<file path="config.mk">
export PLATFORM = ihp-sg13g2
export DESIGN_NAME = fifo_umbral_flat
export DESIGN_NICKNAME = d
export VERILOG_FILES = /design/src/rtl/fifo_pkg.sv /design/src/rtl/fifo_umbral_if.sv /design/src/rtl/fifo_mem_dp.sv /design/src/rtl/fifo_umbral.sv /design/src/flat_wrapper.sv
export SDC_FILE = /design/constraint.sdc
export NUM_CORES = 1
export LEC_CHECK = 0
export ABC_AREA = 1
export BUFFER_PORTS_ARGS = -buffer_cell sg13g2_buf_4
export CAP_MARGIN = 20
export CORE_ASPECT_RATIO = 2
export CORE_MARGIN = 30
export CORE_UTILIZATION = 50
export DETAILED_ROUTE_END_ITERATION = 6
export HOLD_SLACK_MARGIN = 0.15
export MAX_ROUTING_LAYER = Metal4
export PLACE_DENSITY = 0.71
export SLEW_MARGIN = 10
export SYNTH_ARGS = -nofsm -noshare
export SYNTH_HDL_FRONTEND = slang
export SYNTH_SLANG_ARGS = --single-unit
</file>
<file path="constraint.sdc">
create_clock -name clk -period 1.4 [get_ports clk]
set_input_delay 0.28 -clock clk [delete_from_list [all_inputs] [get_ports clk]]
set_output_delay 0.28 -clock clk [all_outputs]
set_load 0.01 [all_outputs]
</file>
<file path="src/rtl/fifo_pkg.sv">
// Shared constants and helpers for the fifo_umbral family of buffers.
package fifo_pkg;

    localparam int DW_DEF = 10;
    localparam int AW_DEF = 3;

    function automatic int fifo_depth(input int aw);
        return 32'sd1 << aw;
    endfunction

endpackage

</file>
<file path="src/rtl/fifo_umbral_if.sv">
// Producer/consumer bus of fifo_umbral: push/pop requests, thresholds and status.
interface fifo_umbral_if
    import fifo_pkg::*;
#(
    parameter int DW = DW_DEF,
    parameter int AW = AW_DEF
);
  logic          write_enable;
  logic          read_enable;
  logic [DW-1:0] data_in;
  logic [AW:0]   umbral_alto;
  logic [AW:0]   umbral_bajo;
  logic [DW-1:0] data_out;
  logic          valid_out;
  logic [AW:0]   fill_level;
  logic          full;
  logic          empty;
  logic          almost_full;
  logic          almost_empty;
  logic          error;

  modport master (
    output write_enable, read_enable, data_in, umbral_alto, umbral_bajo,
    input  data_out, valid_out, fill_level, full, empty, almost_full, almost_empty, error
  );

  modport slave (
    input  write_enable, read_enable, data_in, umbral_alto, umbral_bajo,
    output data_out, valid_out, fill_level, full, empty, almost_full, almost_empty, error
  );
endinterface

</file>
<file path="src/rtl/fifo_mem_dp.sv">
// Simple dual-port storage for fifo_umbral; registered read port, or
// combinational read when FIFO_FWFT_EN is defined.
module fifo_mem_dp
  import fifo_pkg::*;
#(
  parameter int DW = DW_DEF,
  parameter int AW = AW_DEF
) (
  input  logic          clk,
  input  logic          reset,
  input  logic          we,
  input  logic [AW-1:0] waddr,
  input  logic [DW-1:0] wdata,
  input  logic          re,
  input  logic [AW-1:0] raddr,
  output logic [DW-1:0] rdata
);
  localparam int DEPTH = fifo_depth(AW);

  logic [DW-1:0] mem_r [DEPTH];

  // Write port; contents survive reset on purpose.
  always_ff @(posedge clk) begin
    if (we) begin
      mem_r[waddr] <= wdata;
    end
  end

`ifdef FIFO_FWFT_EN
  logic unused_s;
  assign unused_s = re ^ reset;
  assign rdata    = mem_r[raddr];
`else
  logic [DW-1:0] rdata_r;

  // Read register: loads only on a pop, otherwise holds the last word.
  always_ff @(posedge clk or posedge reset) begin
    if (reset) begin
      rdata_r <= {DW{1'b0}};
    end else if (re) begin
      rdata_r <= mem_r[raddr];
    end
  end

  assign rdata = rdata_r;
`endif
endmodule

</file>
<file path="src/rtl/fifo_umbral.sv">
// Synchronous FIFO with programmable almost-full/empty thresholds, fill level
// and sticky overflow/underflow error. Define FIFO_FWFT_EN for fall-through reads.
module fifo_umbral
  import fifo_pkg::*;
#(
  parameter int tamano_datos    = DW_DEF,
  parameter int tamano_direcion = AW_DEF
) (
  input logic          clk,
  input logic          reset,
  fifo_umbral_if.slave bus
);
  localparam int DW    = tamano_datos;
  localparam int AW    = tamano_direcion;
  localparam int DEPTH = fifo_depth(AW);
  localparam logic [AW:0]   DEPTH_L  = (AW+1)'(DEPTH);
  localparam logic [AW:0]   FILL_ONE = (AW+1)'(1'b1);
  localparam logic [AW-1:0] PTR_ONE  = AW'(1'b1);

  logic [AW-1:0] wr_ptr_r, rd_ptr_r;
  logic [AW:0]   fill_r;
  logic          error_r;
  logic          rd_acc_s, wr_acc_s;
  logic          full_s, empty_s, almost_full_s, almost_empty_s;
  logic [DW-1:0] rdata_s;

  // Status flags and accept decisions, all combinational from occupancy.
  always_comb begin
    full_s         = (fill_r == DEPTH_L);
    empty_s        = (fill_r == {(AW+1){1'b0}});
    almost_full_s  = (fill_r >= bus.umbral_alto);
    almost_empty_s = (fill_r <= bus.umbral_bajo);
    rd_acc_s       = bus.read_enable & ~empty_s;
    wr_acc_s       = bus.write_enable & (~full_s | rd_acc_s);
  end

  // Pointers, occupancy counter and sticky error.
  always_ff @(posedge clk or posedge reset) begin
    if (reset) begin
      wr_ptr_r <= {AW{1'b0}};
      rd_ptr_r <= {AW{1'b0}};
      fill_r   <= {(AW+1){1'b0}};
      error_r  <= 1'b0;
    end else begin
      if (wr_acc_s) begin
        wr_ptr_r <= wr_ptr_r + PTR_ONE;
      end
      if (rd_acc_s) begin
        rd_ptr_r <= rd_ptr_r + PTR_ONE;
      end
      case ({wr_acc_s, rd_acc_s})
        2'b10:   fill_r <= fill_r + FILL_ONE;
        2'b01:   fill_r <= fill_r - FILL_ONE;
        default: fill_r <= fill_r;
      endcase
      error_r <= error_r | (bus.write_enable & ~wr_acc_s) | (bus.read_enable & empty_s);
    end
  end

  fifo_mem_dp #(
    .DW (DW),
    .AW (AW)
  ) u_mem (
    .clk   (clk),
    .reset (reset),
    .we    (wr_acc_s),
    .waddr (wr_ptr_r),
    .wdata (bus.data_in),
    .re    (rd_acc_s),
    .raddr (rd_ptr_r),
    .rdata (rdata_s)
  );

`ifdef FIFO_FWFT_EN
  assign bus.valid_out = ~empty_s;
`else
  logic valid_r;

  // A popped word is presented one cycle after its read is accepted.
  always_ff @(posedge clk or posedge reset) begin
    if (reset) begin
      valid_r <= 1'b0;
    end else begin
      valid_r <= rd_acc_s;
    end
  end

  assign bus.valid_out = valid_r;
`endif

  assign bus.data_out     = rdata_s;
  assign bus.fill_level   = fill_r;
  assign bus.full         = full_s;
  assign bus.empty        = empty_s;
  assign bus.almost_full  = almost_full_s;
  assign bus.almost_empty = almost_empty_s;
  assign bus.error        = error_r;
endmodule

</file>
<file path="src/flat_wrapper.sv">
// flat-port wrapper written by rule: the top's interface ports become plain ports
module fifo_umbral_flat import fifo_pkg::*;
#(
  parameter int tamano_datos    = DW_DEF,
  parameter int tamano_direcion = AW_DEF
)
  (clk, reset, bus_write_enable, bus_read_enable, bus_data_in, bus_umbral_alto, bus_umbral_bajo, bus_data_out, bus_valid_out, bus_fill_level, bus_full, bus_empty, bus_almost_full, bus_almost_empty, bus_error);
  fifo_umbral_if #(.DW(10), .AW(3)) bus_i ();
  input logic clk;
  input logic reset;
  input wire logic [$bits(bus_i.write_enable)-1:0] bus_write_enable;
  input wire logic [$bits(bus_i.read_enable)-1:0] bus_read_enable;
  input wire logic [$bits(bus_i.data_in)-1:0] bus_data_in;
  input wire logic [$bits(bus_i.umbral_alto)-1:0] bus_umbral_alto;
  input wire logic [$bits(bus_i.umbral_bajo)-1:0] bus_umbral_bajo;
  output wire logic [$bits(bus_i.data_out)-1:0] bus_data_out;
  output wire logic [$bits(bus_i.valid_out)-1:0] bus_valid_out;
  output wire logic [$bits(bus_i.fill_level)-1:0] bus_fill_level;
  output wire logic [$bits(bus_i.full)-1:0] bus_full;
  output wire logic [$bits(bus_i.empty)-1:0] bus_empty;
  output wire logic [$bits(bus_i.almost_full)-1:0] bus_almost_full;
  output wire logic [$bits(bus_i.almost_empty)-1:0] bus_almost_empty;
  output wire logic [$bits(bus_i.error)-1:0] bus_error;
  assign bus_i.write_enable = bus_write_enable;
  assign bus_i.read_enable = bus_read_enable;
  assign bus_i.data_in = bus_data_in;
  assign bus_i.umbral_alto = bus_umbral_alto;
  assign bus_i.umbral_bajo = bus_umbral_bajo;
  assign bus_data_out = bus_i.data_out;
  assign bus_valid_out = bus_i.valid_out;
  assign bus_fill_level = bus_i.fill_level;
  assign bus_full = bus_i.full;
  assign bus_empty = bus_i.empty;
  assign bus_almost_full = bus_i.almost_full;
  assign bus_almost_empty = bus_i.almost_empty;
  assign bus_error = bus_i.error;
  fifo_umbral #(.tamano_datos(tamano_datos), .tamano_direcion(tamano_direcion)) u_core (.clk(clk), .reset(reset), .bus(bus_i));
endmodule
</file>
### After elaboration in Yosys (flattened, before gate mapping)

Memory sizes are Yosys's and may differ from the RTL's. A register that Yosys moved wholly into a read port is not among the register bits.
Cells that the tools add are included.

* memory bits (read-only): 0
* register bits after elaboration: 12
* output and inout port bits: 20
* RAM bits: 80
* latch bits: 0
* logic and storage cells: 30
* memories kept: 1
* input bits: 22

* shift operators: 0
* $lt $le $gt $ge: 2
* multiply operators: 0
* div/mod/pow operators: 0
* bitwise logic cells: 10
* reductions and logical operators: 2
* multiplexer cells: 3
* add/subtract/negate cells: 4
* equal/unequal tests: 3

Memories
* u_core.u_mem.mem_r: words 8, width 10, rd ports 1, clocked after memory_dff 1, wr ports 1, line fifo_mem_dp.sv:20 `logic [DW-1:0] mem_r [DEPTH];`

Operators by type and width (count)
* one-hot mux 4 bit (2 select lines): 1
* adder 3 x 1 -> 3 bit (second input constant): 2
* adder 4 x 1 -> 4 bit (second input constant): 1
* bitwise AND 1 bit: 4
* == test 4 bit (second input constant): 1
* >= comparator 4 bit: 1
* <= comparator 4 bit: 1
* zero test 4 bit: 1
* subtractor 4 x 1 -> 4 bit (second input constant): 1
* inverter 1 bit: 3
* bitwise OR 1 bit: 3
* == test 2 x 1 -> 1 bit (second input constant): 1
* == test 2 bit (second input constant): 1
* two-way mux 1 bit: 2
* nonzero test 2 bit: 1

### Longest topological paths before layout

Gate-level depths: netlist of the first run.

* depth in word-level cells: 9
* depth in mapped cells: 10
* depth with buffers taken out: 9

### Cells and area by module

A second synthesis of the first run with hierarchy kept.

* cell total of the unflattened synthesis: 630
* area total of the unflattened synthesis: 9645.2 µm²

By module, submodules not included
* fifo_mem_dp: area each 8369.8 µm², cells each 542, instances 1
* fifo_umbral: area each 1275.4 µm², cells each 88, instances 1

### Worst setup path before layout of the first run

OpenSTA, ideal clock, no wires.

* kind: register to register
* from: register u_core.fill_r[0] (netlist: u_core.bus.fill_level[0])
* to: register u_core.wr_ptr_r[2]
* setup time: 0.120 ns
* arrival time: 0.978 ns
* stages on the path, launching flop included: 10
* path slack: 0.302 ns
* period minus slack after synthesis: 1.098 ns
* data required time: 1.280 ns
* cell sequence: dfrbpq_1 > buf_8 > nor3_2 > nand3_1 > nand2_2 > nor2_2 > nand3_1 > buf_4 > buf_16 > nor2b_2

* longest elaborated chain between the ends: 5
* elaborated cells between the ends (all ways): 7
* those cells by class: eq/ne (1); bitwise (5); reduce/logical (1)

RTL lines
* start: declaration: line fifo_umbral.sv:21 `logic [AW:0] fill_r;`
* start signal: assignment: line fifo_umbral.sv:42 `fill_r <= {(AW+1){1'b0}};`
* start signal: assignment: line fifo_umbral.sv:52 `2'b10: fill_r <= fill_r + FILL_ONE;`
* start signal: assignment: line fifo_umbral.sv:53 `2'b01: fill_r <= fill_r - FILL_ONE;`
* zero test 4 bit: line fifo_umbral.sv:30 `empty_s = (fill_r == {(AW+1){1'b0}});`
* inverter 1 bit: line fifo_umbral.sv:33 `rd_acc_s = bus.read_enable & ~empty_s;`
* bitwise AND 1 bit: line fifo_umbral.sv:33
* bitwise OR 1 bit (*): line fifo_umbral.sv:34 `wr_acc_s = bus.write_enable & (~full_s | rd_acc_s);`
* bitwise AND 1 bit (*): line fifo_umbral.sv:34
* end signal: assignment: line fifo_umbral.sv:40 `wr_ptr_r <= {AW{1'b0}};`
* end signal: assignment: line fifo_umbral.sv:46 `wr_ptr_r <= wr_ptr_r + PTR_ONE;`
* end: declaration: line fifo_umbral.sv:20 `logic [AW-1:0] wr_ptr_r, rd_ptr_r;`

Mark *: on every way between the ends. The rest lies on a longest branch, timed or not.
A chain may end at the register's enable or synchronous reset.

### Final worst setup path of the first run

* from: register u_core.fill_r[1] (netlist: u_core.bus.fill_level[1])
* to: output bus_almost_full

* longest elaborated chain between the ends: 1

RTL lines
* >= comparator 4 bit: line fifo_umbral.sv:31 `almost_full_s = (fill_r >= bus.umbral_alto);`
* end: declaration: line flat_wrapper.sv:21 `output wire logic [$bits(bus_i.almost_full)-1:0] bus_almost_full;`

Every way passes these cells.

==> impl_metrics.tcl, run 1 <==
set metrics [dict create \
    drt_iter0_markers 294 \
    layout_commonest_cell "o21ai_1" \
    grt_setup_unrepaired "yes" \
    grt_pass1_wl_um 28500 \
    finalHoldViolations 0 \
    synth.cell_area_um2 8790 \
    crit_fanout 6 \
    violations "max-fanout violations" \
    area_growth_pct 25.8 \
    routed_wirelength_um 18500 \
    clock_skew_ns 0.00992 \
    ios 42 \
    max_freq_ghz 0.733 \
    clk-insertion-delay-late_ns 0.30 \
    reg2reg_slack_ns 0.12 \
    well_tap_count 0 \
    synth.largest_area_cell "dfrbpq_1" \
    critical_path_class "register to output port" \
    avgSynthCellArea_um2 16.4 \
    num_vias 4266 \
    stdcell_count 714 \
    clock_sinks 102 \
    grt_max_degree 17 \
    vdd_drop_max_mv 14.1 \
    die_w_um 154 \
    ff2ff_path_depth 8 \
    port_buffers 41 \
    required_ns 1.12 \
    wire_per_inst_um 25.9 \
    nNetsFinal 728 \
    drive_above_1_share_pct 15.1 \
    layout_common_cells "o21ai_1, dfrbpq_1, nand2_1" \
    post-route-period-util_pct 97.4 \
    drv_fanout 1 \
    die_y_um 248 \
    ant_nets 0 \
    clk_pin_slew_worst_paths_ns 0.03 \
    maxSlewHeadroom_pct 89.2 \
    grt-ovfl-total 0 \
    htree_levels 4 \
    synthTopCellsByArea "dfrbpq_1, o21ai_1, nand2_1, nand3_1, a21oi_1" \
    crit_arrival_ns 1.08 \
    p_leak_nw 463 \
    regArea_um2 5000 \
    endpoint_kind "output port" \
    fin_crit_ns 1.36 \
    diodes 0 \
    dp_hpwl_um 14500 \
    grt_pass1_vias 4091 \
    seq_area_frac_synth_pct 56.8 \
    ys_warn_count 1 \
    p_per_area_nw_per_um2 1090 \
    multi_input_area_um2 3120 \
    die-area_um2 38100 \
    cap_violations 0 \
    min_path_cells 3 \
    hp-class "primary input to register" \
    grt_use_total_pct 9.37 \
    place.gp.congestion 0.660 \
    dr.pass1.iters 4 \
    dp_cells 677 \
    core_area_um2 17200 \
    antenna_found_initial 0 \
    power_mw 12.1 \
    setup_violations 0 \
    postSynthCellCount 535 \
    initial_core_util_pct 51.0 \
    tritoncts "built" \
    remaining_drc_errors 0 \
    final.fill_count 858 \
    cts_buffers 17 \
    worstMarginPinSlew_ns 0.271 \
    status "finished, violations left" \
    drv_slew 0 \
    synth_top_area_share_pct 56.8 \
    ys_ff_latch 102 \
    rows 49 \
    clockRootBuffer "buf_8" \
    synth_cell_type_count 27 \
    viasPerCell 5.97 \
    startpoint_type "register" \
    cts_buffer_depth 2 \
]
[through the flow]
stage          hold WS (ns)  util [%]  TNS, ns  area, um2  worst slack [ns]
4_1_cts               0.203      63.9        0      11000           0.00841
2_1_floorplan         0.266         -        0       9370             0.302
6_report              0.221      64.1        0      11100            0.0360
5_1_grt               0.237      64.1   -0.524      11100           -0.0613
3_3_place_gp          0.278      58.4        0      10100            0.0748
3_5_place_dp          0.280      58.4        0      10100            0.0380
[Yosys cell counts, drive strengths merged]
master    n
o21ai   108
nand4     4
nand2b   18
nand2   100
inv      50
a22oi     9
nor2b     3
a21o      1
xnor2     8
and2      1
tiehi     1
nor2     15
buf      35
a221oi    3
nand3    42
nor3      2
nor4      1
a21oi    32
dfrbpq  102
[critical path, stage by stage, from the launching register on]
cell      delay [ns]
dfrbpq_2        0.21
buf_8           0.09
inv_1           0.06
nand2_1         0.05
o21ai_1         0.05
o21ai_1         0.07
nand3_1         0.11
nand2_1         0.06
buf_4           0.09
[logic make-up after synthesis]
| group | synth area share (%) |
|---|---|
| buf+inv | 7.68 |
| flops | 56.8 |
| other cells | 0.0825 |
| compound gates | 16.2 |
| simple gates | 17.9 |
| xor+xnor | 1.32 |
[layout make-up]
cell class	instances	share of cell area, %
Sequential cell	102	45.2
Multi-Input combinational cell	347	28.2
Timing Repair Buffer	108	11.6
Clock buffer	17	6.77
Tie cell	80	5.25
Inverter	50	2.54
Clock inverter	10	0.492
[power by group]
group	switching [mW]	internal, mW
registers	0.556	5.77
clock network	0.833	1.73
logic	1.84	1.37
total	3.23	8.87
[flip-flops by register name, indices dropped and copies added (netlist names)]
register and flops:
u_core.bus.error 1, u_core.bus.fill_level 4, u_core.bus.valid_out 1, u_core.rd_ptr_r 3, u_core.u_mem.mem_r 80, u_core.u_mem.rdata 10, u_core.wr_ptr_r 3
[layer usage]
layer / track usage [%] / vias to the layer above / wire, um
Metal4: 0 / 0 / 1330
Metal2: 19.8 / 1994 / 10500
Metal5: - / - / 0
Metal1: - / 2128 / -
Metal3: 8.58 / 144 / 6670
[what timing repair did]
item,CTS,global route
hold endpoints to repair,8,0
endpoints found under the setup margin,1,19
hold buffers,8,0
setup buffers,0,2
pin swaps,0,3
resized for setup,5,6
[path summary, 6_finish.rpt]
| kind | startpoint | endpoint |
|---|---|---|
| setup / recovery | u_core.bus.fill_level[1] | bus_almost_full |
| hold reg to reg | u_core.u_mem.mem_r[5][5] | u_core.u_mem.mem_r[5][5] |
| setup reg to reg | u_core.bus.fill_level[2] | u_core.u_mem.mem_r[4][4] |
| max in group asynchronous | reset | u_core.u_mem.rdata[6] |
| min in group asynchronous | reset | u_core.wr_ptr_r[2] |
| hold / removal | bus_read_enable | u_core.bus.error |
No activity file was read; power rests on OpenSTA's default activity.
==> run 2: changes to the inputs <==
--- a/config.mk
+++ b/config.mk
@@ -15,5 +15,5 @@
 export HOLD_SLACK_MARGIN = 0.15
 export MAX_ROUTING_LAYER = Metal4
-export PLACE_DENSITY = 0.71
+export PLACE_DENSITY = 0.74
 export SLEW_MARGIN = 10
 export SYNTH_ARGS = -nofsm -noshare
==> constraint.sdc (replaced) <==
create_clock -name clk -period 1.2 [get_ports clk]
set_input_delay 0.24 -clock clk [delete_from_list [all_inputs] [get_ports clk]]
set_output_delay 0.24 -clock clk [all_outputs]
set_load 0.1 [all_outputs]
==> impl_metrics.tcl, run 2 (synthesis gave the netlist of run 1 again) <==
set metrics [dict create \
    status "finished, violations left" \
    violations "max-fanout violations, negative setup slack" \
    final.fill_count 749 \
    ant_nets 0 \
    diodes 0 \
    critical_path_class "register to register" \
    dp_slack_ns -0.0791 \
    layout_common_cells "o21ai_1, dfrbpq_1, tiehi" \
    grt_pass1_wl_um 28500 \
    area_growth_pct 38.0 \
    fin_util_pct 70.4 \
    grt_setup_unrepaired "yes" \
    drt_iter0_markers 326 \
    grt_max_degree 17 \
    die_w_um 154 \
    p_int_mw 11.0 \
    switching_share_pct 31.2 \
    dr_wl_metal4_um 1610 \
    port_buffers 41 \
    initial_core_util_pct 51.0 \
    ff2ff_path_depth 12 \
    remaining_drc_errors 0 \
    drv_slew 0 \
    largest_reg_flops 80 \
    fin_ws_ns -0.121 \
    regMostFlops "u_core.u_mem.mem_r" \
    place.gp.congestion 0.660 \
    clockRootBuffer "buf_8" \
    vdd_drop_max_mv 9.50 \
    setup_violations 49 \
    power_mw 16.0 \
    tritoncts "built" \
    ios 42 \
    nNetsFinal 769 \
    dp_hpwl_um 14400 \
    routed_wirelength_um 19800 \
    finalHoldViolations 0 \
    pwr-share-seq_pct 46.4 \
    drive_above_1_share_pct 25.7 \
    crit_fanout 5 \
    startpoint_type "register" \
    placed_area_um2 10300 \
    clock_sinks 102 \
    worst_hold_slack_ns 0.250 \
    cts_buffers 17 \
    hp-class "primary input to register" \
    dr.pass1.iters 4 \
    metal2_length_um 11300 \
    well_tap_count 0 \
    switchingPower_mw 5.00 \
    hp-start "bus_read_enable" \
    clk-insertion-delay-late_ns 0.30 \
    p_per_area_nw_per_um2 1320 \
    endpoint_kind "register" \
    num_vias 4573 \
    wire_per_inst_um 26.2 \
    drv_fanout 1 \
    final_design_area_no_fill_um2 12100 \
    post-route-period-util_pct 110 \
    grt-ovfl-total 0 \
    combPwrFrac_pct 34.8 \
    metal3_length_um 6860 \
    rows 49 \
    fin_crit_ns 1.32 \
    required_ns 1.36 \
    cap_violations 0 \
    die-area_um2 38100 \
    r2r_start "u_core.bus.fill_level[1]" \
    clock_skew_ns 0.00786 \
    crit_start "u_core.bus.fill_level[1]" \
    viasPerCell 6.06 \
    min_path_cells 4 \
    pwr-share-clk_pct 18.8 \
    maxSlewHeadroom_pct 90.1 \
    crit_arrival_ns 1.48 \
    core_area_um2 17200 \
    p_leak_nw 430 \
    worstMarginPinSlew_ns 0.249 \
    antenna_found_initial 0 \
    clk_pin_slew_worst_paths_ns 0.03 \
    cts_buffer_depth 2 \
    max_freq_ghz 0.757 \
    die_y_um 248 \
    htree_levels 4 \
    layout_commonest_cell "o21ai_1" \
    grt_use_total_pct 9.33 \
    grt_pass1_vias 4177 \
]
## run 2: area by class of cell
| class | instances | area [um2] | area share, % |
|---|---|---|---|
| inverters | 50 | 298 | 2.45 |
| repair buffers | 149 | 2180 | 18.0 |
| multi-input cells | 347 | 3270 | 26.9 |
| clock inverters | 10 | 54.4 | 0.448 |
| flip-flops and latches | 102 | 5010 | 41.2 |
| clock buffers | 17 | 749 | 6.17 |
| tie cells | 80 | 581 | 4.78 |
## run 2: power by group through the flow
stage / logic [mW] / clock network [mW] / registers (mW)
2_1_floorplan: 2.67 / 0 / 7.92
3_3_place_gp: 4.62 / 0 / 7.34
3_5_place_dp: 4.74 / 0 / 7.38
4_1_cts: 5.00 / 3.06 / 7.36
5_1_grt: 6.02 / 3.18 / 7.53
6_report: 5.57 / 3.01 / 7.42
## run 2: layer usage
layer	vias up	global-route usage, %	part of all wire [%]
Metal2	2107	19.6	57
Metal3	248	8.49	35
Metal5	-	-	0
Metal1	2218	-	-
Metal4	0	0.202	8.1
## run 2: what timing repair did
| action | 4_1_cts | 5_1_grt |
|---|---|---|
| endpoints found under the hold margin | 9 | 0 |
| gates resized for setup | 21 | 86 |
| setup buffers | 8 | 28 |
| setup endpoints to repair | 13 | 85 |
| hold buffers | 9 | 0 |
| pin swaps | 8 | 13 |
## run 2: path summary, 6_finish.rpt
check                           slack (ns)                        to
worst max-delay path                 -0.12  u_core.bus.fill_level[2]
worst min register to register        0.29  u_core.u_mem.mem_r[4][9]
worst max register to register       -0.12  u_core.bus.fill_level[2]
min in group asynchronous             0.34        u_core.rd_ptr_r[0]
max in group asynchronous             0.67     u_core.u_mem.rdata[7]
worst min-delay path                  0.25          u_core.bus.error
## run 2: critical path, cell delays in order, from the launching register on
cell and delay (ns):
dfrbpq_2 0.19, buf_8 0.08, buf_2 0.08, nor2_2 0.05, nand3_1 0.11, buf_1 0.11
nand3_1 0.05, buf_4 0.11, buf_1 0.07, nor2b_2 0.13, buf_8 0.10, nand2_2 0.04
o21ai_1 0.05
## run 2: through the flow
step | std cells | TNS (ns)
2_1_floorplan | 614 | -2.04
3_3_place_gp | 686 | -0.660
3_5_place_dp | 686 | -1.43
4_1_cts | 730 | -0.145
5_1_grt | 755 | -6.90
6_report | 755 | -1.82
==> run 3: changes to the inputs <==
CORE_UTILIZATION = 28   (was 50)
PLACE_DENSITY = default   (was 0.74)
==> impl_metrics.tcl, run 3 (synthesis gave the netlist of run 1 again) <==
set metrics [dict create \
    antenna_found_initial 0 \
    min_path_cells 3 \
    worst_hold_slack_ns 0.201 \
    regMostFlops "u_core.u_mem.mem_r" \
    status "finished, violations left" \
    reg2reg_slack_ns -0.1 \
    layout_common_cells "o21ai_1, dfrbpq_1, nand2_1" \
    power_mw 16.0 \
    die_w_um 185 \
    ios 42 \
    rows 66 \
    place.gp.congestion 0.602 \
    diodes 0 \
    clockRootBuffer "buf_8" \
    final.fill_count 1957 \
    crit_start "u_core.bus.fill_level[1]" \
    startpoint_type "register" \
    hp-class "primary input to register" \
    remaining_drc_errors 0 \
    final_design_area_no_fill_um2 12000 \
    dp_cells 691 \
    wire_per_inst_um 25.9 \
    largest_reg_flops 80 \
    nNetsFinal 775 \
    cts_buffers 25 \
    fin_crit_ns 1.30 \
    critPathTopFamily "simple AND/OR/NAND/NOR gates" \
    die-area_um2 57600 \
    num_vias 4368 \
    viasPerCell 5.76 \
    routed_wirelength_um 19600 \
    grt_setup_unrepaired "yes" \
    crit_fanout 5 \
    well_tap_count 0 \
    grt-ovfl-total 0 \
    max_freq_ghz 0.771 \
    grt_pass1_vias 4146 \
    holdPathEnd "u_core.bus.error" \
    clk-insertion-delay-late_ns 0.29 \
    endpoint_kind "register" \
    reg2reg_to "u_core.bus.fill_level[3]" \
    maxSlewHeadroom_pct 90.6 \
    layout_commonest_cell "o21ai_1" \
    ant_nets 0 \
    core_area_um2 31100 \
    drt_iter0_markers 288 \
    tritoncts "built" \
    drive_above_1_share_pct 21.5 \
    die_y_um 311 \
    drv_fanout 0 \
    cap_violations 0 \
    finalHoldViolations 0 \
    post-route-period-util_pct 108 \
    required_ns 1.36 \
    worstMarginPinSlew_ns 0.235 \
    slowest_delay_ns 0.19 \
    slowest_stage "dfrbpq_2" \
    placed_area_um2 10500 \
    dp_hpwl_um 15000 \
    cts_buffer_depth 3 \
    critPathBufInv 3 \
    critical_path_class "register to register" \
    p_per_area_nw_per_um2 1330 \
    cpMostUsedCell "nor2_2" \
    setup_tns_ns -1.18 \
    ff2ff_path_depth 11 \
    p_leak_nw 1280 \
    grt_pass1_wl_um 28900 \
    r2r_start "u_core.bus.fill_level[1]" \
    port_buffers 41 \
    regArea_um2 5000 \
    violations "negative setup slack" \
    clock_skew_ns 0.00741 \
    setup_violations 51 \
    grt_max_degree 9 \
    fin_ws_ns -0.0969 \
    clk_pin_slew_worst_paths_ns 0.03 \
    dr.pass1.iters 4 \
    fin_util_pct 38.6 \
    area_growth_pct 36.8 \
    multi_input_area_um2 3140 \
    drv_slew 0 \
    clock_sinks 102 \
    hp-start "bus_write_enable" \
    initial_core_util_pct 28.2 \
    crit_arrival_ns 1.46 \
    stdcell_count 758 \
    vdd_drop_max_mv 22.1 \
    htree_levels 4 \
    path_cells "buf_8 -> nor2_2 -> nand3_1 -> buf_2 -> inv_4 -> nor2_2 -> nor2_2 -> nor2b_2 -> nor2_2 -> nand3_1 -> xnor2_1" \
    grt_use_total_pct 6.18 \
    dp_slack_ns -0.0458 \
]
-- run 3: worst max path at each step --
stage / end / slack [ns] / cells past startpoint
3_5_place_dp: u_core.u_mem.mem_r[1][3] / -0.05 / 9
3_3_place_gp: u_core.u_mem.mem_r[1][3] / -0.03 / 9
4_1_cts: bus_almost_empty / -0.05 / 6
5_1_grt: bus_empty / -0.16 / 6
6_report: u_core.bus.fill_level[3] / -0.1 / 11
2_1_floorplan: bus_almost_empty / -0.27 / 5
-- run 3: routing by layer --
layer	GRT usage, %	vias up	wire length, um
Metal5	-	-	0
Metal4	0.476	0	1510
Metal3	5.06	126	6530
Metal2	13.3	2010	11600
Metal1	-	2232	-
-- run 3: timing repair --
action / in CTS / in global routing
pin swaps: 8 / 11
endpoints found under the setup margin: 4 / 95
gates resized for setup: 24 / 34
setup buffers: 9 / 19
hold endpoints to repair: 8 / 0
hold buffers: 8 / 0
-- run 3: area by class of cell --
| class | instances | share of cell area, % |
|---|---|---|
| Clock buffer | 26 | 6.41 |
| Clock inverter | 6 | 0.271 |
| Inverter | 50 | 2.52 |
| Multi-Input combinational cell | 347 | 26.1 |
| Sequential cell | 102 | 41.6 |
| Tie cell | 80 | 4.83 |
| Timing Repair Buffer | 147 | 18.2 |
-- run 3: worst min-delay path, delay by kind of cell --
| kind | cells | cell delay [ns] |
|---|---|---|
| AO/OA/AOI/OAI | 1 | 0.09 |
| buffers and inverters | 2 | 0.12 |
-- run 3: power by group --
part	switching [mW]	total, mW	internal (mW)
combinational	3.29	5.57	2.28
clock	1.04	3.07	2.03
sequential	0.583	7.32	6.73
